==> src/rtl/thread_wb_unit.sv <==
// Writeback/commit stage: ALU and LSU results share one register-file write port, plus the per-thread PC table.
// Optional WB_PERF_CNT_EN adds per-thread retire counters and an LSU-blocked cycle counter.
module thread_wb_unit #(
  parameter int XLEN           = 32,
  parameter int ADDR_LEN       = 32,
  parameter int THREADS        = 4,
  parameter int LSU_FIFO_DEPTH = 2,
  parameter logic [ADDR_LEN-3:0] RESET_PC = '0
) (
  input  logic                clk,
  input  logic                rst,
  input  logic                alu_valid,
  input  logic                alu_rd_en,
  input  logic [4:0]          alu_rd_addr,
  input  logic [XLEN-1:0]     alu_rd_data,
  input  logic [ADDR_LEN-3:0] alu_new_pc,
  input  logic [1:0]          alu_thread,
  input  logic                lsu_valid,
  output logic                lsu_ready,
  input  logic [4:0]          lsu_rd_addr,
  input  logic [XLEN-1:0]     lsu_rd_data,
  input  logic [1:0]          lsu_thread,
  output logic                rf_we,
  output logic [1:0]          rf_thread,
  output logic [4:0]          rf_waddr,
  output logic [XLEN-1:0]     rf_wdata,
  input  logic [1:0]          fetch_thread,
  output logic [ADDR_LEN-3:0] fetch_pc,
  output logic                retire_valid,
  output logic [1:0]          retire_thread
`ifdef WB_PERF_CNT_EN
  ,
  input  logic [1:0]          perf_sel,
  output logic [31:0]         perf_retire_cnt,
  output logic [31:0]         perf_stall_cnt
`endif
);

  localparam int PTR_W = $clog2(LSU_FIFO_DEPTH);
  localparam int CNT_W = PTR_W + 1;

  typedef struct packed {
    logic [1:0]      thread;
    logic [4:0]      addr;
    logic [XLEN-1:0] data;
  } lsu_entry_t;

  lsu_entry_t          fifo_mem [LSU_FIFO_DEPTH];
  lsu_entry_t          head;
  logic [PTR_W-1:0]    wr_ptr, rd_ptr;
  logic [CNT_W-1:0]    count;
  logic [ADDR_LEN-3:0] pc_table [THREADS];
  logic                alu_claim, fifo_empty, fifo_full, push, pop;

  assign alu_claim  = alu_valid && alu_rd_en && (alu_rd_addr != 5'd0);
  assign fifo_empty = (count == '0);
  assign fifo_full  = (count == CNT_W'(LSU_FIFO_DEPTH));
  assign lsu_ready  = rst && !fifo_full;
  assign push       = lsu_valid && lsu_ready;
  // Any ALU result owns the single retire slot, so the LSU head waits even on ALU non-writes.
  assign pop        = !fifo_empty && !alu_valid;
  assign head       = fifo_mem[rd_ptr];
  assign fetch_pc   = pc_table[fetch_thread];

  always_ff @(posedge clk) begin
    if (push) fifo_mem[wr_ptr] <= '{thread: lsu_thread, addr: lsu_rd_addr, data: lsu_rd_data};
  end

  always_ff @(posedge clk) begin
    if (!rst) begin
      wr_ptr        <= '0;
      rd_ptr        <= '0;
      count         <= '0;
      rf_we         <= 1'b0;
      rf_thread     <= 2'd0;
      rf_waddr      <= 5'd0;
      rf_wdata      <= '0;
      retire_valid  <= 1'b0;
      retire_thread <= 2'd0;
      for (int i = 0; i < THREADS; i++) pc_table[i] <= RESET_PC;
    end else begin
      if (push) wr_ptr <= wr_ptr + 1'b1;
      if (pop)  rd_ptr <= rd_ptr + 1'b1;
      count <= count + CNT_W'(push) - CNT_W'(pop);
      if (alu_valid) pc_table[alu_thread] <= alu_new_pc;

      if (alu_valid) begin
        rf_we         <= alu_claim;
        rf_thread     <= alu_thread;
        rf_waddr      <= alu_rd_addr;
        rf_wdata      <= alu_rd_data;
        retire_valid  <= 1'b1;
        retire_thread <= alu_thread;
      end else if (pop) begin
        rf_we         <= (head.addr != 5'd0);
        rf_thread     <= head.thread;
        rf_waddr      <= head.addr;
        rf_wdata      <= head.data;
        retire_valid  <= 1'b1;
        retire_thread <= head.thread;
      end else begin
        rf_we         <= 1'b0;
        retire_valid  <= 1'b0;
      end
    end
  end

`ifdef WB_PERF_CNT_EN
  logic [31:0] retire_cnt [THREADS];
  logic [31:0] stall_cnt;

  always_ff @(posedge clk) begin
    if (!rst) begin
      stall_cnt <= '0;
      for (int i = 0; i < THREADS; i++) retire_cnt[i] <= '0;
    end else begin
      if (alu_valid)  retire_cnt[alu_thread]  <= retire_cnt[alu_thread] + 32'd1;
      else if (pop)   retire_cnt[head.thread] <= retire_cnt[head.thread] + 32'd1;
      if (!fifo_empty && alu_valid) stall_cnt <= stall_cnt + 32'd1;
    end
  end

  assign perf_retire_cnt = retire_cnt[perf_sel];
  assign perf_stall_cnt  = stall_cnt;
`else
  // Counters compiled out; datapath behaviour is unchanged.
`endif

endmodule

==> config.mk <==
export PLATFORM = ihp-sg13g2
export DESIGN_NAME = thread_wb_unit
export DESIGN_NICKNAME = d
export VERILOG_FILES = /design/src/rtl/thread_wb_unit.sv
export SDC_FILE = /design/constraint.sdc
export NUM_CORES = 1
export LEC_CHECK = 0
export ABC_AREA = 1
export BUFFER_PORTS_ARGS = -buffer_cell sg13g2_buf_2
export CAP_MARGIN = 20
export CORE_MARGIN = 18
export CORE_UTILIZATION = 30
export DETAILED_ROUTE_END_ITERATION = 10
export MAX_ROUTING_LAYER = Metal4
export SYNTH_ARGS = -nofsm -noshare
export SYNTH_HDL_FRONTEND = slang
export SYNTH_SLANG_ARGS = --single-unit
==> constraint.sdc <==
create_clock -name clk -period 1.4 [get_ports clk]
set_input_delay 0 -clock clk [delete_from_list [all_inputs] [get_ports clk]]
set_output_delay 0 -clock clk [all_outputs]
set_load 0.1 [all_outputs]
==> summary by stage, run 1 <==
Timing
The worst-margin pin slew is 0.319 ns. The setup skew after layout is 0.00847 ns. Dividing the final minimum period by the clock period gives 87.8%. Static timing analysis puts the maximum clock frequency at 813 MHz.

The number of max-fanout violations in the final report is 0. The max-slew violation count came to 0. Setup total negative slack on the finished layout was measured at 0 ns. Setup repair after global routing left no endpoint under its margin. Setup violations remaining at the end of the flow were counted as 0. The number of endpoints with negative hold slack in the final report is 0. For the finished layout, the period the worst path requires is 1.23 ns. Hold is met by 0.0176 ns. The relative slew slack is 87.3%.

Detailed routing
The post-route antenna net violation count is 0. The highest metal layer carrying signal wires in the routed design is Metal4. The final route contains 9957 vias. The overall routed net length is 46.6 mm. The total length of routed Metal3 wires is 20.5 mm. The first detailed-routing pass ran for 5 iterations.

After detailed routing, the number of remaining DRC violations is 0. For this block, the initial DRC count from the detailed router was 441. After detailed routing, the average wire length per cell comes to 25.2 um.

Dividing the detail-routed via count by the number of cells gives 5.39. For this block, wires on Metal2 add up to 24.8 mm. The Metal4 wire length is 1.22 mm.

Layout
The final net count is 1962. The total area of multi-input combinational cells is 7030 um2. The count of antenna diodes in the layout is 0. The number of non-filler instances in the completed layout is 1847. Cells with a size suffix above 1 make up 15.9% of the layout. The filler cell count in the final layout is 4120. The core utilization of the finished layout is 41.5%.

The area growth from synthesis to layout is 36.5%. Summing all flip-flop and latch instances after layout gives 12000 um2.

Global route
Entering global routing, the biggest net connects 9 pins. The first global-routing pass estimated 71.2 mm of wire. The global route total overflow is 0. The number of antenna violations at the first check in global routing was 0. The total global-route track usage is 9.24%.

The via count of the first global-routing pass is 10400.

Power
In this run the power spent charging and discharging nets is 4.47 mW. The static leakage is 2720 nW. Internal power comes to 15.9 mW.

The switching share of total power is 21.9%. Per report_power, the combinational group accounts for 16.0% of the total. The worst voltage drop across the vdd grid is 0.0132 V. The clock network is responsible for 28.8% of the overall power. The proportion of power drawn by flip-flops and latches is 55.2%. The power per unit of standard cell area is 718 nW/um2.

Floorplanning
The die footprint is 89700 um2. The flow inserted 0 tap cells. Measured along the x axis, the die boundary spans 300 um. The initialized floorplan defines 69 standard-cell rows. In this run the count of I/O pins placed on the die edge is 189.

The initial utilization of the core area, before any placement, comes to 30.4%. The core region is 68600 um2. Measured along the y axis, the die boundary spans 300 um.

Clock tree
At the later pin of the worst-skew pair, clock insertion delay measures 0.29 ns. The total CTS buffers is 40. The clock drives 244 sinks. The H-tree was split into 3 levels. The buffer count from post-CTS setup fixing is 0.

The register clock-pin slew on the reported worst setup and hold paths is 0.02 ns. The tree is rooted in a sg13g2_buf_8. The maximum buffer depth of the clock tree is 3.

TritonCTS built the clock tree.

Placed design
The congestion estimate from routability-driven global placement came to 0.681. The total placed cells including tap cells is 1697. The count of input and output buffers is 188. The wire-length estimate of the detail-placed layout is 35.5 mm.

Worst setup path
For this run, the slowest stage of the critical path takes 0.26 ns. For this design, the slowest cell found on the critical path is sg13g2_nor3_2. Walking the worst path, the cells encountered are nor3_2 -> inv_2 -> buf_1 -> nor2b_1 -> a221oi_1 -> nor2_1. The critical path is of the register to register type. The cell type group with the largest total delay on the critical path is simple AND/OR/NAND/NOR gates. The maximum fanout encountered on the critical timing path is 8. The worst setup path is launched from a register.

The worst setup path is captured at a register. The critical path data required time is 1.56 ns. The number of buffer and inverter stages on the critical path is 2. At the worst endpoint, the arrival time is 1.39 ns.

Outcome
The run finished with clean final reports.

Synthesis
The post-synthesis sequential element count is 244. For this run, the number of Yosys warnings is 1. After synthesis, the largest family of logic cells by area is compound AO/OA/AOI/OAI gates.

Summing the sequential cell areas from Yosys gives 57.4% of the chip area. The synthesized netlist devotes 12.5% of its cell area to simple gates. The dominant synthesized flop cell is sg13g2_dfrbpq_1. The cell count after synthesis is 1222.

After synthesis, the netlist uses 30 different library cells. The cell area that synthesis handed to floorplanning was 20800 um2. The xor-xnor portion of the synthesized cell area is 0.0697%.

The synthesized netlist devotes 18.2% of its cell area to compound gates. After synthesis, the share of cell area in mux cells is 3.05%. The average instance in the mapped netlist occupies 17.0 um2.

Flow run
Across the run, the number of max-cap violations was 0.

Worst hold path
The classification of the worst-slack hold path is input port to register.
-- cell usage after synthesis, types with 3 or more instances --
cell type,n,area (um2)
sg13g2_nand2_1,271,1970
sg13g2_dfrbpq_1,244,12000
sg13g2_o21ai_1,185,1680
sg13g2_a21oi_1,137,1240
sg13g2_inv_1,106,577
sg13g2_nor2_1,49,356
sg13g2_a22oi_1,44,477
sg13g2_mux2_1,35,635
sg13g2_buf_2,33,299
sg13g2_buf_1,30,218
sg13g2_a21oi_2,20,290
sg13g2_buf_8,16,377
sg13g2_buf_4,7,102
sg13g2_a221oi_1,5,72.6
sg13g2_buf_16,5,227
sg13g2_nor2b_1,5,45.4
sg13g2_inv_2,4,29.0
sg13g2_nand2b_1,4,36.3
sg13g2_nor2_2,4,43.5
sg13g2_nand2_2,3,32.7
sg13g2_nor3_2,3,49.0
-- registers in the layout, indices dropped and copies added (netlist names), named ones only --
register,flops
count,2
rd_ptr,1
wr_ptr,1
fifo_mem,78
rf_waddr,5
retire_thread,2
pc_table,120
retire_valid,1
rf_we,1
rf_wdata,32
-- power groups by stage --
stage               clock network, mW  registers, mW  logic (mW)
floorplan                           0           11.8        1.68
global placement                    0           11.3        3.02
detailed placement                  0           11.3        3.06
CTS                              5.97           11.3        3.27
global route                     6.24           11.3        3.55
finish                           5.88           11.3        3.27
-- cell type report --
cell class	instances	area share, %
clock buffer	41	5.85
multi-input combinational	775	24.7
clock inverter	1	0.0383
tie	244	6.23
timing repair buffer	431	19.0
sequential	244	42.0
inverter	111	2.17
-- metal layers --
layer / vias up / GRT usage [%]
Metal1: 5251 / -
Metal2: 4532 / 16.7
Metal3: 174 / 10.6
Metal4: 0 / 0.124
Metal5: - / -
-- cells by family after synthesis --
| group | count (synthesis) |
|---|---|
| flops | 244 |
| xor+xnor | 1 |
| compound gates | 393 |
| simple gates | 346 |
| mux | 35 |
| buf+inv | 202 |
| other cells | 1 |
-- final timing paths --
check / from / to / slack, ns / cells past startpoint
worst max-delay path: count[0]$_SDFF_PN0_ / rf_wdata[27]$_SDFFE_PN0P_ / 0.17 / 6
worst min-delay path: alu_thread[1] / retire_thread[1]$_SDFFE_PN0P_ / 0.02 / 3
worst max register to register: count[0]$_SDFF_PN0_ / rf_wdata[27]$_SDFFE_PN0P_ / 0.17 / 6
worst min register to register: rd_ptr$_SDFFE_PN0P_ / register / 0.28 / 1
-- worst register-to-register path, stage delays in order, from the launching register on --
cell,delay (ns)
sg13g2_dfrbpq_1,0.23
sg13g2_nor3_2,0.26
sg13g2_inv_2,0.20
sg13g2_buf_1,0.20
sg13g2_nor2b_1,0.09
sg13g2_a221oi_1,0.05
sg13g2_nor2_1,0.07
-- placed cells by master (no fill, tap or decap), drive strengths merged --
cell type / synthesis / final
nand2: 274 / 274
dlygate4sd3: 0 / 108
a21oi: 157 / 157
mux2: 35 / 35
a22oi: 44 / 44
a221oi: 5 / 5
xnor2: 1 / 1
nor2: 53 / 53
inv: 111 / 112
and2: 1 / 1
nor3: 5 / 5
a21o: 2 / 2
dfrbpq: 244 / 244
o21ai: 185 / 185
nand2b: 4 / 4
nor2b: 5 / 5
nor4: 1 / 1
nand3: 2 / 2
buf: 91 / 364
nand4: 1 / 1
tiehi: 1 / 244
-- metrics by stage --
step / cell area (um2) / setup slack [ns] / power (mW)
2_1_floorplan: 22600 / 0.394 / 13.4
3_3_place_gp: 25000 / 0.198 / 14.3
3_5_place_dp: 25000 / 0.182 / 14.4
4_1_cts: 28400 / 0.186 / 20.5
5_1_grt: 28400 / 0.0374 / 21.1
6_report: 28400 / 0.171 / 20.4
-- repair_timing --
| item | 4_1_cts | 5_1_grt |
|---|---|---|
| hold buffers | 108 | 0 |
| resized for setup | 0 | 0 |
| setup endpoints to repair | 0 | 0 |
| endpoints found under the hold margin | 236 | 0 |
No activity file was read; power rests on OpenSTA's default activity.
==> run 2, diff against run 1 <==
--- a/config.mk
+++ b/config.mk
@@ -11,6 +11,7 @@
 export CORE_MARGIN = 18
 export CORE_UTILIZATION = 30
 export DETAILED_ROUTE_END_ITERATION = 10
+export GPL_TIMING_DRIVEN = 0
 export MAX_ROUTING_LAYER = Metal4
 export SYNTH_ARGS = -nofsm -noshare
 export SYNTH_HDL_FRONTEND = slang
==> run 2 against run 1 <==
Net effect: total power grew 0.58%; flip-flop and latch count stayed put; register-to-register slack worse by 0.11 ns; final cell count grew 1.9%; count of clock-buffer cells in the layout did not move; global-route usage is 1.6 points higher; critical path type unchanged; highest routed layer unchanged.
==> summary by stage, run 2 (synthesized netlist as in run 1, its figures left out) <==
Global route
The pin count of the biggest net entering global routing is 9 (unchanged). The via count of the first global-routing pass is 10800 (was 10400). The total global-route track usage is 10.8% (was 9.24%).

The first-pass GRT wire length was 80.7 mm (was 71.2 mm). The number of antenna violations at the first check in global routing was 0 (unchanged). The global route total overflow is 0 (unchanged).

Timing
The number of endpoints with negative hold slack in the final report is 0 (unchanged). The final-report setup violation count was 0 (unchanged). The maximum clock frequency was 747 MHz (was 813 MHz). The share of the cycle needed by the critical path after routing was 95.6% (was 87.8%). The relative slew slack is 89.3% (was 87.3%). The number of max-fanout violations in the final report is 0 (unchanged). The setup skew after layout was 0.00873 ns (was 0.00847 ns). The max-slew violation count is 0 (unchanged).

The worst-margin pin slew was 0.267 ns (was 0.319 ns). The least setup slack across all paths after layout is 0.0622 ns (was 0.171 ns). The final critical delay including setup and external delays came to 1.34 ns (was 1.23 ns).

Layout
Most frequent cells in the layout: sg13g2_nand2_1, sg13g2_dfrbpq_1, sg13g2_tiehi (unchanged). The cell area after layout is 28400 um2 (about the same). The count of antenna diodes in the layout is 0 (unchanged). The final net count was 1998 (was 1962). The register bank with the most flops is pc_table (unchanged). The total area of multi-input combinational cells is 7040 um2 (was 7030 um2). The filler cell count in the final layout is 4120 (unchanged). The commonest non-fill, non-tap cell in the layout is sg13g2_nand2_1 (unchanged). The flip-flop count of the largest register, all copies and words added was 120 (unchanged).

Biggest registers after layout: pc_table: 120 flops, fifo_mem: 78 flops, rf_wdata: 32 flops (unchanged). The number of non-filler instances in the completed layout is 1883 (was 1847). The sequential cell area was 12000 um2 (unchanged).

The area growth from synthesis to layout is 36.2% (was 36.5%). The core utilization of the finished layout is 41.4% (was 41.5%). The share of post-route cells with drive strength above 1 is 17.8% (was 15.9%).

Detailed routing
The Metal4 wire length is 2.14 mm (was 1.22 mm). The total length of routed Metal3 wires is 23.3 mm (was 20.5 mm). The post-route Metal2 wirelength is 29.2 mm (was 24.8 mm). The via-per-instance ratio came to 5.54 (was 5.39). The wire length per cell after detailed routing is 29.0 um (was 25.2 um). The number of remaining DRC errors is 0 (unchanged). The overall routed net length was 54.6 mm (was 46.6 mm).

The post-route antenna net violation count is 0 (unchanged). The detailed router's first-iteration violation count is 591 (was 441). The detailed-route via count came to 10400 (was 9957).

The number of detailed-route iterations in the first pass is 5 (unchanged).

Flow run
The number of max-cap violations came to 0 (unchanged).

Worst setup path
The startpoint-to-endpoint class of the critical path is register to register (unchanged). The startpoint of the worst setup timing path is count[0]$_SDFF_PN0_ (unchanged). The maximum fanout encountered on the critical timing path is 8 (unchanged). The reg-to-reg endpoint is fifo_mem[1][35]$_DFFE_PP_ (was rf_wdata[27]$_SDFFE_PN0P_). The capturing element type of the critical path is a register (unchanged).

The worst setup path endpoint is fifo_mem[1][35]$_DFFE_PP_ (was rf_wdata[27]$_SDFFE_PN0P_). The worst flop-to-flop path startpoint is count[0]$_SDFF_PN0_ (unchanged). The startpoint type of the worst setup path was a register (unchanged).

The critical path data required time is 1.57 ns (was 1.56 ns). The worst-case reg-to-reg path depth came to 10 (was 6). The data arrival time of the critical path is 1.50 ns (was 1.39 ns). The setup slack on the worst flop-to-flop path came to 0.06 ns (was 0.17 ns).

Placed design
The post-placement setup slack came to -0.528 ns (was 0.182 ns). The count of input and output buffers was 183 (was 188). The final RePlAce weighted congestion came to 0.676 (was 0.681).

The total placed cells including tap cells is 1731 (was 1697). The area after detailed placement is 24900 um2 (was 25000 um2). The placed wire-length estimate came to 42.6 mm (was 35.5 mm).

Clock tree
The total number of H-tree levels is 3 (unchanged). The register clock-pin slew on the reported worst setup and hold paths is 0.03 ns (was 0.02 ns). The total CTS buffers is 40 (unchanged). The clock latency at the later pin of the worst-skew pair is 0.30 ns (was 0.29 ns). The clock sink total is 244 (unchanged). The root buffer selected by CTS is sg13g2_buf_8 (unchanged). The CTS tree is done (unchanged). The maximum buffer depth of the clock tree came to 3 (unchanged).

Outcome
Result of the run: finished clean (unchanged).

Floorplanning
The tap cell count came to 0 (unchanged). The placement row count is 69 (unchanged). The die height is 300 um (unchanged). The core box area was 68600 um2 (unchanged). The starting utilization of the core area was 30.4% (unchanged). The horizontal die dimension is 300 um (unchanged).

The top-level I/O count was 189 (unchanged). The die footprint came to 89700 um2 (unchanged).

Worst hold path
The classification of the worst-slack hold path is input port to register (unchanged).

Power
The power per unit of standard cell area is 724 nW/um2 (was 718 nW/um2). The total power consumption of the routed design came to 20.5 mW (was 20.4 mW). The worst voltage drop across the vdd grid is 0.0143 V (was 0.0132 V).

The static leakage came to 2720 nW (about the same).
==> run 2: how the worst min path moves through the flow <==
stage                                          endpoint  slack [ns]            start  cells after the start
after floorplan               fifo_mem[1][16]$_DFFE_PP_         0.1  lsu_rd_data[16]                      2
after global placement        fifo_mem[1][20]$_DFFE_PP_        0.17  lsu_rd_data[20]                      3
after detailed placement      fifo_mem[1][22]$_DFFE_PP_        0.17  lsu_rd_data[22]                      3
after CTS                     rf_wdata[24]$_SDFFE_PN0P_       0.002  alu_rd_data[24]                      4
after global routing      retire_thread[0]$_SDFFE_PN0P_        0.04    alu_thread[0]                      3
final                     retire_thread[1]$_SDFFE_PN0P_        0.03    alu_thread[1]                      3
==> run 2: metal layers <==
metal / vias to the layer above / global-route usage, % / share of wire, %
Metal1: 5316 / - / -
Metal2: 4830 / 20.0 / 53
Metal3: 291 / 12.0 / 43
Metal4: 0 / 0.258 / 3.9
Metal5: - / - / 0
==> run 2: what timing repair did <==
| item | in CTS | in global routing |
|---|---|---|
| endpoints found under the setup margin | 50 | 42 |
| hold endpoints to repair | 235 | 1 |
| gates resized for setup | 10 | 8 |
| setup buffers | 1 | 0 |
| hold buffers | 108 | 1 |
==> run 2: area by class of cell <==
type	count	area share, %
Sequential cell	244	42.1
Multi-Input combinational cell	775	24.8
Timing Repair Buffer	376	14.4
Tie cell	244	6.24
Clock buffer	41	5.86
Buffer	91	4.31
Inverter	111	2.17
Clock inverter	1	0.0384
==> run 2: worst max-delay path: stages (launching register included) <==
cell and delay, ns:
sg13g2_dfrbpq_1 0.26, sg13g2_inv_4 0.05, sg13g2_nand2_2 0.03, sg13g2_nand3_1 0.12, sg13g2_nor2_2 0.10, sg13g2_buf_8 0.11
sg13g2_buf_16 0.08, sg13g2_buf_4 0.15, sg13g2_buf_16 0.10, sg13g2_buf_4 0.14, sg13g2_o21ai_1 0.08
==> run 2: through the flow <==
stage,hold WS [ns],TNS [ns]
finish,0.0280,0
global route,0.0361,-0.00180
CTS,0.00175,0
detailed placement,0.174,-18.62
global placement,0.172,0
floorplan,0.0991,0
==> run 2: report_power, final <==
part,switching (mW),internal [mW],total [mW]
Clock,2.15,3.79,5.94
Combinational,2.17,1.18,3.35
Sequential,0.324,10.9,11.2
==> run 3, diff against run 2 <==
--- a/config.mk
+++ b/config.mk
@@ -5,7 +5,7 @@
 export SDC_FILE = /design/constraint.sdc
 export NUM_CORES = 1
 export LEC_CHECK = 0
-export ABC_AREA = 1
+export ABC_AREA = 0
 export BUFFER_PORTS_ARGS = -buffer_cell sg13g2_buf_2
 export CAP_MARGIN = 20
 export CORE_MARGIN = 18
==> run 3 against run 2 <==
Net effect: clock skew grew 0.0039 ns; via count down 8.5%; flip-flop and latch count is the same; worst hold slack lost 0.0041 ns; wire length is 5.7% lower; die area barely moved; total power fell by 8.3%; critical path depth down 3; combinational power is 32% lower; area after synthesis about the same; sequential power is 4% lower; sequential share of layout area barely moved; critical endpoint is now fifo_mem[0][5]$_DFFE_PP_.
==> summary by stage, run 3 <==
Clock tree
The clock sink total is 244 (unchanged). The root buffer selected by CTS is sg13g2_buf_8 (unchanged). The register clock-pin slew on the reported worst setup and hold paths was 0.03 ns (about the same). The CTS tree is done (unchanged). The total CTS buffers is 40 (unchanged). The clock latency at the later pin of the worst-skew pair is 0.30 ns (about the same). The total number of H-tree levels is 3 (unchanged).

The maximum buffer depth of the clock tree is 3 (unchanged).

Timing
The final-report setup violation count is 0 (unchanged). The worst-margin pin slew is 0.444 ns (was 0.267 ns). The sum of negative setup slack is 0 ns (unchanged).

The number of max-fanout violations in the final report is 0 (unchanged). The final critical delay including setup and external delays came to 1.31 ns (was 1.34 ns). The least setup slack across all paths after layout is 0.0903 ns (was 0.0622 ns). The share of the cycle needed by the critical path after routing is 93.5% (was 95.6%). The max-slew violation count is 0 (unchanged). The maximum clock frequency is 764 MHz (was 747 MHz). The worst hold margin is 0.0239 ns (was 0.0280 ns). The relative slew slack is 82.3% (was 89.3%). Setup repair after global routing left no endpoint under its margin. The setup skew after layout came to 0.0127 ns (was 0.00873 ns). The number of endpoints with negative hold slack in the final report was 0 (unchanged).

Detailed routing
The number of detailed-route iterations in the first pass is 4 (was 5). The via-per-instance ratio is 5.44 (was 5.54). The wire length per cell after detailed routing is 29.4 um (was 29.0 um). The post-route antenna net violation count is 0 (unchanged).

The number of remaining DRC errors is 0 (unchanged). The detailed router's first-iteration violation count is 401 (was 591). The detailed-route via count was 9551 (was 10400). The overall routed net length is 51.5 mm (was 54.6 mm).

Layout
The count of antenna diodes in the layout is 0 (unchanged). Biggest registers after layout: pc_table: 120 flops, fifo_mem: 78 flops, rf_wdata: 32 flops (unchanged). The flip-flop count of the largest register, all copies and words added is 120 (unchanged). The register bank with the most flops was pc_table (unchanged).

The share of post-route cells with drive strength above 1 was 16.3% (was 17.8%). Most frequent cells in the layout: sg13g2_dfrbpq_1, sg13g2_tiehi, sg13g2_buf_2 (was sg13g2_nand2_1, sg13g2_dfrbpq_1, sg13g2_tiehi). The core utilization of the finished layout is 41.3% (was 41.4%). The area growth from synthesis to layout was 36.0% (was 36.2%). The final net count is 1870 (was 1998). The filler cell count in the final layout came to 4102 (was 4120).

Worst setup path
The data arrival time of the critical path is 1.48 ns (was 1.50 ns). The startpoint-to-endpoint class of the critical path is register to register (unchanged). The startpoint type of the worst setup path is a register (unchanged). The slowest stage cell on the critical path is sg13g2_buf_1 (was sg13g2_dfrbpq_1). The longest individual stage delay on the worst path is 0.25 ns (was 0.26 ns).

Cells along the critical path: nand2b_2 -> nand3_1 -> or2_1 -> buf_4 -> buf_8 -> buf_1 -> mux2_1 (was inv_4 -> nand2_2 -> nand3_1 -> nor2_2 -> buf_8 -> buf_16 -> buf_4 -> buf_16 -> buf_4 -> o21ai_1). The capturing element type of the critical path was a register (unchanged). The critical path data required time is 1.57 ns (about the same). The maximum fanout encountered on the critical timing path was 8 (unchanged).

Floorplanning
The tap cell count is 0 (unchanged). The horizontal die dimension came to 300 um (about the same). The starting utilization of the core area is 30.4% (about the same). The die height came to 300 um (about the same). The top-level I/O count is 189 (unchanged). The core box area came to 68600 um2 (unchanged). The die footprint is 89800 um2 (was 89700 um2). The placement row count is 69 (unchanged).

Synthesis
Top cells by instance count after synthesis: sg13g2_dfrbpq_1, sg13g2_nand2_1, sg13g2_o21ai_1, sg13g2_mux2_1, sg13g2_inv_1 (was sg13g2_nand2_1, sg13g2_dfrbpq_1, sg13g2_o21ai_1, sg13g2_a21oi_1, sg13g2_inv_1). The cell area after synthesis is 20800 um2 (about the same). The post-synthesis sequential element count came to 244 (unchanged).

The cell taking the most area after synthesis was sg13g2_dfrbpq_1 (unchanged). The leading cell type by number of instances after synthesis is sg13g2_dfrbpq_1 (was sg13g2_nand2_1). Dominant cells by area after synthesis: sg13g2_dfrbpq_1, sg13g2_nand2_1, sg13g2_mux2_1 (was sg13g2_dfrbpq_1, sg13g2_nand2_1, sg13g2_o21ai_1). The post-synthesis sequential area ratio was 57.3% (was 57.4%). The cell count after synthesis was 1098 (was 1222). The number of warning messages in the yosys log is 1 (unchanged).

The number of library cell types mapped by synthesis is 27 (was 30). The dominant synthesized flop cell is sg13g2_dfrbpq_1 (unchanged). The share of the synthesized area in the top cell type is 57.3% (was 57.4%).

The synthesized area per cell was 19.0 um2 (was 17.0 um2).

Outcome
Result of the run: finished clean (unchanged).

Placed design
The placed wire-length estimate is 40.2 mm (was 42.6 mm). The count of input and output buffers was 182 (was 183). The final RePlAce weighted congestion was 0.694 (was 0.676). The post-placement setup slack is -0.303 ns (was -0.528 ns).

Power
The total power consumption of the routed design is 18.8 mW (was 20.5 mW). The static leakage came to 2710 nW (was 2720 nW). The power per unit of standard cell area is 664 nW/um2 (was 724 nW/um2).

The worst voltage drop across the vdd grid is 0.00880 V (was 0.0143 V).

Flow run
The number of max-cap violations came to 0 (unchanged).

Worst hold path
The classification of the worst-slack hold path is input port to register (unchanged).

Global route
The first-pass GRT wire length is 76.1 mm (was 80.7 mm). The pin count of the biggest net entering global routing is 9 (unchanged). The total global-route track usage is 10.2% (was 10.8%).

The number of antenna violations at the first check in global routing came to 0 (unchanged). The global route total overflow is 0 (unchanged). The via count of the first global-routing pass is 10100 (was 10800).
## run 3: per-stage QoR
stage               cell area (um2)  std cells
global placement              24300       1523
floorplan                     22600       1341
CTS                           28300       1755
global route                  28300       1755
detailed placement            24800       1603
finish                        28300       1755
## run 3: power by group
| part | switching [mW] | internal (mW) |
|---|---|---|
| Combinational | 1.28 | 0.997 |
| Sequential | 0.268 | 10.4 |
| Clock | 2.08 | 3.79 |
## run 3: path summary, 6_finish.rpt
check | from | endpoint | slack (ns) | depth (start not counted)
worst min register to register | pc_table[0][3]$_SDFFCE_PN0P_ | pc_table[0][3]$_SDFFCE_PN0P_ | 0.29 | 2
worst max-delay path | count[0]$_SDFF_PN0_ | fifo_mem[0][5]$_DFFE_PP_ | 0.09 | 7
worst min-delay path | rst | pc_table[2][3]$_SDFFCE_PN0P_ | 0.02 | 4
worst max register to register | count[0]$_SDFF_PN0_ | fifo_mem[0][5]$_DFFE_PP_ | 0.09 | 7
## run 3: logic make-up (layout without fill, tap and decap cells)
group,after synthesis,in the layout,synth area share (%)
xor+xnor,1,1,0.0696
simple gates,363,363,13.6
compound gates,210,210,9.77
other cells,1,244,0.0348
flops,244,244,57.3
mux,109,109,12.4
buf+inv,170,584,6.88
## run 3: routing by layer
metal | track usage, % | wire, um | up-vias
Metal5 | - | 0 | -
Metal4 | 0.0571 | 954 | 0
Metal3 | 12.0 | 22900 | 158
Metal1 | - | - | 5008
Metal2 | 18.2 | 27600 | 4385
## run 3: timing repair
item                                    CTS  global route
pin swaps                                 0             0
resized for setup                         5             4
hold buffers                            110             0
endpoints found under the setup margin   11            14
setup buffers                             0             0
hold endpoints to repair                241             0
## run 3: final cells by class
type	instances	area, um2	area share, %
clock inverter	1	10.9	0.0384
inverter	75	408	1.44
sequential	244	12000	42.2
clock buffer	41	1660	5.87
tie	244	1770	6.25
multi-input combinational	683	7460	26.3
timing repair buffer	372	4060	14.3
buffer	95	1030	3.62
## run 3: worst max-delay path: cells and delay by family, from the launching register on
family / cells / cell delay [ns]
and+or+nand+nor: 3 / 0.30
DFF: 1 / 0.21
buffers and inverters: 3 / 0.45
muxes: 1 / 0.23
